[src/rtl/sanduba_multi.sv]
// Multi-product credit vending controller: coin accumulation, priced dispense, refund and overflow bounce.
// Optional macro SANDUBA_MULTI_AUTO_CHANGE_EN: after a sale, leftover credit is paid back as change.
module sanduba_multi #(
   parameter int                   N_PROD = 3,
   parameter int                   CW     = 5,
   parameter logic [N_PROD*CW-1:0] PRICES = {5'd4, 5'd3, 5'd2}
) (
   input  logic              clock_i,
   input  logic              reset_i,
   input  logic              m100_i,
   input  logic              dev_i,
   input  logic [N_PROD-1:0] req_i,
   output logic [N_PROD-1:0] grant_o,
   output logic              d100_o,
   output logic              busy_o,
   output logic [CW-1:0]     credit_o
);

   // state  | meaning
   // IDLE   | waiting; only state that samples inputs
   // ADD    | accept one coin, credit +1 on exit
   // SERVE  | dispense product prod_q, credit -= price on exit
   // REJECT | invalid or unaffordable request, no effect
   // BOUNCE | coin returned because credit is saturated
   // REFUND | return one coin per cycle until credit is zero
   localparam logic [2:0] S_IDLE   = 3'd0;
   localparam logic [2:0] S_ADD    = 3'd1;
   localparam logic [2:0] S_SERVE  = 3'd2;
   localparam logic [2:0] S_REJECT = 3'd3;
   localparam logic [2:0] S_BOUNCE = 3'd4;
   localparam logic [2:0] S_REFUND = 3'd5;

   localparam logic [CW-1:0] MAX_CREDIT = '1;

   logic [2:0]    state_q, state_d;
   logic [CW-1:0] credit_q, credit_d;
   logic [2:0]    prod_q, prod_d;

   logic [3:0]    req_cnt;
   logic [2:0]    req_idx;
   logic [CW-1:0] req_price;
   logic [CW-1:0] serve_price;

   function automatic logic [CW-1:0] price_of(input logic [2:0] idx);
      logic [CW-1:0] p;
      p = '0;
      for (int i = 0; i < N_PROD; i++) begin
         if (idx == 3'(i)) p = PRICES[i*CW +: CW];
      end
      return p;
   endfunction

   always_comb begin
      req_cnt = '0;
      req_idx = '0;
      for (int i = 0; i < N_PROD; i++) begin
         if (req_i[i]) begin
            req_cnt = req_cnt + 4'd1;
            req_idx = 3'(i);
         end
      end
      req_price   = price_of(req_idx);
      serve_price = price_of(prod_q);
   end

   always_comb begin
      state_d  = state_q;
      credit_d = credit_q;
      prod_d   = prod_q;
      case (state_q)
         S_IDLE: begin
            if (dev_i) begin
               state_d = S_REFUND;
            end else if (req_cnt > 4'd1) begin
               state_d = S_REJECT;
            end else if (req_cnt == 4'd1) begin
               prod_d  = req_idx;
               state_d = (credit_q >= req_price) ? S_SERVE : S_REJECT;
            end else if (m100_i) begin
               state_d = (credit_q == MAX_CREDIT) ? S_BOUNCE : S_ADD;
            end
         end
         S_ADD: begin
            credit_d = credit_q + CW'(1);
            state_d  = S_IDLE;
         end
         S_SERVE: begin
            credit_d = credit_q - serve_price;
`ifdef SANDUBA_MULTI_AUTO_CHANGE_EN
            state_d  = (credit_d != '0) ? S_REFUND : S_IDLE;
`else
            state_d  = S_IDLE;
`endif
         end
         S_REFUND: begin
            // A refund entered with zero credit still lasts one cycle.
            if (credit_q != '0) begin
               credit_d = credit_q - CW'(1);
               state_d  = (credit_q == CW'(1)) ? S_IDLE : S_REFUND;
            end else begin
               state_d = S_IDLE;
            end
         end
         default: state_d = S_IDLE;
      endcase
   end

   always_ff @(posedge clock_i) begin
      if (reset_i) begin
         state_q  <= S_IDLE;
         credit_q <= '0;
         prod_q   <= '0;
      end else begin
         state_q  <= state_d;
         credit_q <= credit_d;
         prod_q   <= prod_d;
      end
   end

   always_comb begin
      grant_o = '0;
      if (state_q == S_SERVE) begin
         for (int i = 0; i < N_PROD; i++) begin
            if (prod_q == 3'(i)) grant_o[i] = 1'b1;
         end
      end
   end

   assign d100_o   = (state_q == S_BOUNCE) || ((state_q == S_REFUND) && (credit_q != '0));
   assign busy_o   = (state_q != S_IDLE);
   assign credit_o = credit_q;

endmodule
[config.mk]
export PLATFORM = ihp-sg13g2
export DESIGN_NAME = sanduba_multi
export DESIGN_NICKNAME = d
export VERILOG_FILES = /design/src/rtl/sanduba_multi.sv
export SDC_FILE = /design/constraint.sdc
export NUM_CORES = 1
export LEC_CHECK = 0
export BUFFER_PORTS_ARGS = -buffer_cell sg13g2_buf_1
export CAP_MARGIN = 30
export CORE_UTILIZATION = 25
export DETAILED_ROUTE_END_ITERATION = 7
export HOLD_SLACK_MARGIN = 0.15
export PLACE_DENSITY = 0.39
export SYNTH_ARGS = -nofsm -noshare
export SYNTH_HDL_FRONTEND = slang
export SYNTH_SLANG_ARGS = --single-unit
export TNS_END_PERCENT = 5
[constraint.sdc]
create_clock -name clock_i -period 2 [get_ports clock_i]
set_input_delay 0.1 -clock clock_i [delete_from_list [all_inputs] [get_ports clock_i]]
set_output_delay 0.1 -clock clock_i [all_outputs]
set_load 0.03 [all_outputs]
==> metrics, run 1 <==
Iteration-0 DRC Markers=42; total gr overflow=0; Slew Viols, Final=0; nets=around 170; initial antenna violation count=0; worst skew pair latency=approximately 0.18 ns; top cell type by total area after synthesis=dfrbpq_1; DP Area=approximately 0.0018 sq mm; area share of xor/xnor cells in the synthesized design=0.0254; Tot GR Track Use=0.0374; routed vias=969; CP Capture Point=credit_o[1]; Avg Inst Size Synth=roughly 13 sq um; combinational share of power=0.347; DR WL Metal3=between 1500 and 2000 um; die height=between 100 and 150 um; largest net degree at the start of global routing=9; # diodes=0; setup bufs post-CTS=0; critical path class=reg2reg; clock-pin slew on the worst setup and hold paths=~0.050 ns; crit path max fanout=7; # setup viols final=0; filler instances=464; CP Data Required Time=a little over 2 ns; CTS tree=done; core box area=0.00652 sq mm; Area Growth Syn to Fin=9.53%; Clk pwr share=0.167; Reg-to-Reg Start=state_q[0]; internal power=0.453 mW; Num CTS Buffers=3; mux cell area share after synthesis=0.0318; Root Driver=buf_4; Max clock buf depth=2; Yosys top cell area share=0.286; Seq/Total Area, Yosys=0.286; Vias per Instance=6.13; Slew HR=0.886; FP Rows=21; register share of total power=0.486; Final Cycle Share=0.648; Max-cap violations=0; Layout Utilization=0.288; Worst Max-Slew Pin Slew=around 0.29 ns; Hold Crit Class=in2reg; max-fanout violation count=0; gpl congestion=0.485; PortBufs=16; Gate Count Post-Synth=approximately 130; Reg-to-Reg End=credit_o[1]; Post-route DRC=0; tap cells=0; Post-DP HPWL=about 2900 um; Die Area=0.0139 sq mm; Lkg Pwr=between 200 and 300 nW; sw frac=0.330; Startpoint Class=flip-flop; Synth Cell Area=~0.0017 sq mm; Die Wd=around 120 um; wire length per cell=23.0 um; reg2reg setup slack=around 0.7 ns; PwrDens=~360 mW/mm^2; Metal2 wire length=approximately 2000 um; top cells by area, synth=dfrbpq_1 (29%), a21oi_1 (6.4%), nor2_1 (5.9%), nor3_1 (5.8%), o21ai_1 (4.8%); Final min period=around 1.3 ns; crit path DAT=between 1 and 1.5 ns; setup TNS=0 ns; post-detailed-route count of antenna-violating nets=0; DRT Wirelength=3640 um; final hold vios=0; predominant post-synthesis flop cell=dfrbpq_1; vias in the first global route=~950; Yosys cell types=35; CP Capture Type=flip-flop; Net Sw Power=roughly 0.22 mW; final instance area=between 0.0015 and 0.002 sq mm; Hold Buf Count CTS=0; RSZ-0062 raised after global routing=no; Simple-Gate Fraction of Synth Area=0.370; crit path from=state_q[0]; #FFs+latches synth=10; Reg2Reg Depth=5; DRT Pass-1 Iters=4; CTS-repair resized insts=0; Fmax=about 770 MHz; Ports=17; synth warn=1; H-tree depth=1; clock sink count=10; effective utilization at floorplan=0.263; DR WL Metal4=31 um; post-synthesis compound-gate area fraction=0.186; layout cell share with drive strength beyond 1=0.0633; clock skew=0.00476 ns; status=finished, final reports clean; count leader, synth=nor2_1; first-pass GRT wire length=between 5000 and 6000 um; Commonest cells post-synth=nor2_1 (14), a21oi_1 (12), nor3_1 (11), dfrbpq_1 (10), o21ai_1 (9); largest family of logic cells by synthesized area=simple AND/OR/NAND/NOR gates; Peak supply drop=2.08 mV
[layout by cell type (no fill, tap or decap), drive strengths merged]
cell type,instances
a21o,3
a21oi,12
a221oi,4
a22oi,3
and2,3
and3,2
buf,28
dfrbpq,10
inv,7
mux2,3
nand2,8
nand2b,5
nand3,5
nand3b,2
nand4,1
nor2,15
nor2b,5
nor3,11
nor4,4
o21ai,9
or2,2
or3,2
or4,1
tiehi,10
xnor2,2
xor2,1
[layer usage]
layer	vias up	share of wire	track usage
Metal1	511	-	-
Metal5	-	0	0
Metal3	8	0.45	0.0632
Metal2	450	0.54	0.0895
Metal4	0	0.0085	0
[registers in the layout (all words and copies together) (netlist names)]
| register | cells |
|---|---|
| prod_q | 2 |
| state_q | 3 |
| credit_o | 5 |
[cell type report]
type / count / area, sq um / share of cell area
Clock buffer: 3 / 43.5 / 0.0232
Inverter: 7 / 38.1 / 0.0203
Multi-Input combinational cell: 103 / 1050 / 0.560
Sequential cell: 10 / 490 / 0.261
Tie cell: 10 / 72.6 / 0.0387
Timing Repair Buffer: 25 / 181 / 0.0967
[worst min-delay path by stage]
stage               slack, ns  cells after the start   startpoint           to
floorplan                0.21                      2     req_i[2]    prod_q[1]
global placement         0.31                      2  credit_o[0]  credit_o[0]
global route             0.17                      2      reset_i  credit_o[0]
CTS                      0.15                      2      reset_i  credit_o[0]
finish                   0.16                      2      reset_i  credit_o[0]
detailed placement       0.32                      2  credit_o[0]  credit_o[0]
[stage by stage]
step,power (mW),hold WS [ns],instances,worst slack [ns]
2_1_floorplan,0.532,0.210,137,0.883
3_3_place_gp,0.569,0.313,155,0.700
3_5_place_dp,0.568,0.321,155,0.707
4_1_cts,0.681,0.150,158,0.700
5_1_grt,0.718,0.168,158,0.587
6_report,0.676,0.156,158,0.704
[kinds of logic (layout without fill, tap and decap cells)]
group                  count (synthesis)  after routing
multiplexers                           3              3
AO/OA/AOI/OAI                         31             31
flip-flops                            10             10
buffers and inverters                 14             35
XOR/XNOR                               3              3
AND/OR/NAND/NOR                       66             66
other                                  1             10
[power by group through the flow]
stage	clock network, mW	logic (mW)	registers, mW
floorplan	0	0.187	0.345
global placement	0	0.236	0.333
detailed placement	0	0.235	0.333
CTS	0.117	0.235	0.329
global route	0.125	0.261	0.332
finish	0.113	0.234	0.328
[critical path, cell delays in order (launching register included)]
cell and delay (ns):
dfrbpq_1 0.21, buf_1 0.18, nor2b_2 0.23, o21ai_1 0.20
nor4_2 0.19, mux2_1 0.18
Power figures use the tool's default switching activity.
==> inputs of run 2 (changes only) <==
--- a/config.mk
+++ b/config.mk
@@ -5,12 +5,13 @@
 export SDC_FILE = /design/constraint.sdc
 export NUM_CORES = 1
 export LEC_CHECK = 0
+export ABC_AREA = 1
 export BUFFER_PORTS_ARGS = -buffer_cell sg13g2_buf_1
 export CAP_MARGIN = 30
 export CORE_UTILIZATION = 25
 export DETAILED_ROUTE_END_ITERATION = 7
 export HOLD_SLACK_MARGIN = 0.15
-export PLACE_DENSITY = 0.39
+export PLACE_DENSITY = 0.41
 export SYNTH_ARGS = -nofsm -noshare
 export SYNTH_HDL_FRONTEND = slang
 export SYNTH_SLANG_ARGS = --single-unit
==> constraint.sdc (replaced) <==
create_clock -name clock_i -period 1.1 [get_ports clock_i]
set_input_delay 0.055 -clock clock_i [delete_from_list [all_inputs] [get_ports clock_i]]
set_output_delay 0.055 -clock clock_i [all_outputs]
set_load 0.03 [all_outputs]
==> metrics, run 2 <==
status=finished, violations left; violated checks=negative setup slack; DRT Pass-1 Iters=2; register area=around 500 sq um; critical path class=reg2reg; vias in the first global route=1045; gpl congestion=roughly 0.5; predominant post-synthesis flop cell=dfrbpq_1; Iteration-0 DRC Markers=a little over 40; RSZ-0062 raised after global routing=yes; Final Cycle Share=1.03; Total Power=around 1.4 mW; Post-route DRC=0; CP delay by family, top=simple AND/OR/NAND/NOR gates; core box area=0.00581 sq mm; H-tree depth=1; layout cell share with drive strength beyond 1=0.180; clock skew=0.00796 ns; final instance area=0.00214 sq mm; Die Wd=about 110 um; worst slack, placed=-0.104 ns; Lkg Pwr=roughly 230 nW; Root Driver=buf_4; area of the multi-input gates=roughly 910 sq um; clock-pin slew on the worst setup and hold paths=roughly 0.050 ns; Vias per Instance=4.99; Post-DP HPWL=between 3000 and 4000 um; #FFs+latches synth=10; PwrDens=656 mW/mm^2; final worst slack=-0.0306 ns; # diodes=0; die height=~110 um; placed insts=~190; PortBufs=16; Area Growth Syn to Fin=42.6%; Slew Viols, Final=0; total gr overflow=0; worst skew pair latency=0.18 ns; synth warn=1; tap cells=0; WP buf/inv=1; Final min period=roughly 1.1 ns; Worst Max-Slew Pin Slew=0.157 ns; critical path cell sequence=buf_2 > nand3_1 > xnor2_1 > nand2_1 > nand2_2 > nand3_1 > nand2_1 > nand2_1 > nand3_1 > nand2_2 > a21oi_2; Hold Crit Class=in2reg; DRT Wirelength=between 3000 and 4000 um; largest net degree at the start of global routing=7; Slowest-stage cell, CP=dfrbpq_2; clock sink count=10; Commonest cells post-synth=inv_1 (21), nand2_1 (20), a21oi_1 (18), nor2_1 (14); Yosys cell types=22; commonest non-fill, non-tap cell in the layout=buf_1; first-pass GRT wire length=~6000 um; crit path DAT=1.19 ns; routed vias=about 1000; Final Non-Filler Cells=200; most frequent cells in the layout=buf_1 (44), inv_1 (19), nand2_1 (18); # setup viols final=2; Avg Inst Size Synth=about 12 sq um; top cell type by total area after synthesis=dfrbpq_1; Max clock buf depth=2; top cells by area, synth=dfrbpq_1 (33%), a21oi_1 (11%), nand2_1 (9.7%), inv_1 (7.6%), nor2_1 (6.8%); Startpoint Class=flip-flop; Num CTS Buffers=3; count leader, synth=inv_1; Fmax=slightly below 900 MHz; post-detailed-route count of antenna-violating nets=0; Seq/Total Area, Yosys=0.326; Max-cap violations=0; nets=roughly 210; filler instances=418; Ports=17; max reg flops=5; Slew HR=0.938; reg2reg setup slack=-0.03 ns; wire length per cell=around 19 um; CP Data Required Time=~1.2 ns; FP Rows=20; slowest stage delay, CP=around 0.2 ns; Yosys top cell area share=0.326; Gate Count Post-Synth=130; DP Area=approximately 0.0019 sq mm; CP Capture Type=flip-flop; initial antenna violation count=0; Synth Cell Area=0.00150 sq mm; max-fanout violation count=0; crit path max fanout=3; Die Area=0.0126 sq mm; effective utilization at floorplan=0.258; CTS tree=done; final hold vios=0; Tot GR Track Use=0.0425; Peak supply drop=6.14 mV
-- run 2: area by class of cell --
type | count | area share
tie cells | 10 | 0.0339
clock buffers | 4 | 0.0237
multi-input cells | 96 | 0.427
inverters | 23 | 0.0636
repair buffers | 57 | 0.219
flip-flops and latches | 10 | 0.233
-- run 2: what timing repair did --
item	CTS	global route
setup buffers	5	1
endpoints found under the setup margin	8	11
resized for setup	11	11
endpoints found under the hold margin	6	3
hold buffers	3	1
pin swaps	4	5
-- run 2: cells by family (layout without fill, tap and decap cells) --
group	count (synthesis)	count (layout)	share of synthesized area
simple gates	59	59	0.328
flops	10	10	0.326
compound gates	33	33	0.214
xor+xnor	4	4	0.0387
buf+inv	23	84	0.0883
other cells	1	10	0.00484
-- run 2: final timing paths --
kind	from	endpoint	cells after the start
max	state_q[1]	credit_o[4]	11
min	reset_i	credit_o[0]	2
max reg2reg	state_q[1]	credit_o[4]	11
min reg2reg	credit_o[4]	credit_o[4]	2
-- run 2: per-layer routing --
| layer | global-route usage | part of all wire | routed length, um | vias to the layer above |
|---|---|---|---|---|
| Metal4 | 0 | 0.0070 | 26 | 0 |
| Metal2 | 0.102 | 0.54 | 2020 | 428 |
| Metal5 | 0 | 0 | 0 | - |
| Metal1 | - | - | - | 566 |
| Metal3 | 0.0714 | 0.45 | 1660 | 4 |
-- run 2: where the power goes --
part / internal (mW) / switching, mW
registers: 0.577 / 0.0325
clock network: 0.111 / 0.104
logic: 0.223 / 0.355
total: 0.911 / 0.492
-- run 2: through the flow --
| stage | utilization | hold WS (ns) | TNS, ns |
|---|---|---|---|
| 5_1_grt | 0.368 | 0.0856 | -0.661 |
| 2_1_floorplan | - | 0.105 | -0.0362 |
| 3_5_place_dp | 0.330 | 0.287 | -0.534 |
| 3_3_place_gp | 0.330 | 0.293 | -0.603 |
| 4_1_cts | 0.358 | 0.0905 | -0.0743 |
| 6_report | 0.368 | 0.0664 | -0.0350 |
==> inputs of run 3 (changes only) <==
--- a/config.mk
+++ b/config.mk
@@ -11,7 +11,7 @@
 export CORE_UTILIZATION = 25
 export DETAILED_ROUTE_END_ITERATION = 7
 export HOLD_SLACK_MARGIN = 0.15
-export PLACE_DENSITY = 0.41
+export PLACE_DENSITY = 0.49
 export SYNTH_ARGS = -nofsm -noshare
 export SYNTH_HDL_FRONTEND = slang
 export SYNTH_SLANG_ARGS = --single-unit
==> metrics, run 3 (synthesis gave the netlist of run 2 again) <==
status=finished, violations left; violated checks=negative setup slack; Max-cap violations=0; total gr overflow=0; slowest stage delay, CP=about 0.20 ns; CP Data Required Time=roughly 1.2 ns; H-tree depth=1; Post-route DRC=0; vias in the first global route=1055; CP delay by family, top=simple AND/OR/NAND/NOR gates; Lkg Pwr=between 200 and 250 nW; # diodes=0; Slowest-stage cell, CP=dfrbpq_2; tap cells=0; PwrDens=between 600 and 700 mW/mm^2; Startpoint Class=flip-flop; max reg flops=5; top sig layer=Metal4; wire length per cell=18.4 um; layout cell share with drive strength beyond 1=0.176; final hold vios=0; Root Driver=buf_4; nets=about 210; commonest non-fill, non-tap cell in the layout=buf_1; Post-DP HPWL=roughly 3000 um; critical path cell sequence=buf_1 > buf_1 > nand3_1 > xnor2_1 > nand2_2 > nand2_2 > nand3_1 > nand2_1 > nand2_1 > nand3_1 > nand2_2 > a21oi_2; CTS tree=done; setup TNS=-0.394 ns; worst skew pair latency=0.17 ns; first-pass GRT wire length=between 6000 and 7000 um; WP buf/inv=2; Final Cycle Share=1.08; Fmax=around 840 MHz; Slew HR=0.936; Area Growth Syn to Fin=45.3%; clock sink count=10; Hold Crit Class=in2reg; gpl congestion=around 0.51; Tot GR Track Use=0.0435; clock skew=0.00279 ns; core box area=0.00581 sq mm; # setup viols final=6; RSZ-0062 raised after global routing=yes; Final min period=between 1 and 1.5 ns; crit path DAT=between 1 and 1.5 ns; post-detailed-route count of antenna-violating nets=0; die height=~110 um; final worst slack=-0.0849 ns; Worst Max-Slew Pin Slew=roughly 0.16 ns; clock-pin slew on the worst setup and hold paths=about 0.040 ns; Vias per Instance=5.06; DRT Pass-1 Iters=4; Num CTS Buffers=3; DR WL Metal3=approximately 1700 um; FP Rows=20; most frequent cells in the layout=buf_1 (49), inv_1 (19), nand2_1 (17); Peak supply drop=5.99 mV; largest net degree at the start of global routing=7; routed vias=1033; critical path class=reg2reg; Die Area=roughly 0.013 sq mm; initial antenna violation count=0; max-fanout violation count=0; effective utilization at floorplan=0.258; PortBufs=16; Metal2 wire length=approximately 2000 um; Iteration-0 DRC Markers=65; Die Wd=roughly 110 um; crit path max fanout=3; worst slack, placed=-0.0706 ns; Slew Viols, Final=0; CP Capture Type=flip-flop; Ports=17; Max clock buf depth=2; DRT Wirelength=~3800 um; DR WL Metal4=roughly 59 um
[run 3: stage by stage]
step	area [sq um]	power, mW	hold WS, ns	utilization	std cells
2_1_floorplan	1570	0.947	0.105	-	139
3_3_place_gp	1940	1.16	0.283	0.334	189
3_5_place_dp	1940	1.16	0.290	0.334	189
4_1_cts	2100	1.38	0.153	0.361	200
5_1_grt	2180	1.50	0.202	0.376	204
6_report	2180	1.40	0.156	0.376	204
[run 3: worst paths after layout]
| check | slack (ns) | from | to | cells past startpoint |
|---|---|---|---|---|
| setup / recovery | -0.08 | state_q[1] | credit_o[4] | 12 |
| hold / removal | 0.16 | req_i[2] | state_q[1] | 3 |
| setup reg to reg | -0.08 | state_q[1] | credit_o[4] | 12 |
| hold reg to reg | 0.33 | prod_q[0] | prod_q[0] | 2 |
[run 3: final cells by class]
type | count | area (sq um)
flip-flops and latches | 10 | 497
fillers | 426 | 3630
clock buffers | 3 | 43.5
multi-input cells | 96 | 929
inverters | 23 | 136
repair buffers | 62 | 503
tie cells | 10 | 72.6
[run 3: worst register-to-register path, stage by stage, from the launching register on]
cell and delay [ns]:
dfrbpq_2 0.20, buf_1 0.08, buf_1 0.07, nand3_1 0.11
xnor2_1 0.14, nand2_2 0.07, nand2_2 0.04, nand3_1 0.10
nand2_1 0.05, nand2_1 0.05, nand3_1 0.05, nand2_2 0.05
a21oi_2 0.05
[run 3: per-layer routing]
metal	GRT usage	up-vias
Metal1	-	575
Metal2	0.109	446
Metal3	0.0699	12
Metal4	0	0
Metal5	0	-
[run 3: repair_timing]
item | CTS | global route
endpoints found under the hold margin | 6 | 0
setup buffers | 4 | 4
hold buffers | 4 | 0
gates resized for setup | 7 | 14
gates cloned | 0 | 0
pin swaps | 4 | 4
endpoints found under the setup margin | 8 | 12
[run 3: where the power goes]
| part | internal (mW) | switching (mW) | total, mW |
|---|---|---|---|
| clock network | 0.100 | 0.0856 | 0.186 |
| logic | 0.227 | 0.373 | 0.600 |
| registers | 0.577 | 0.0330 | 0.610 |
| total | 0.904 | 0.491 | 1.40 |
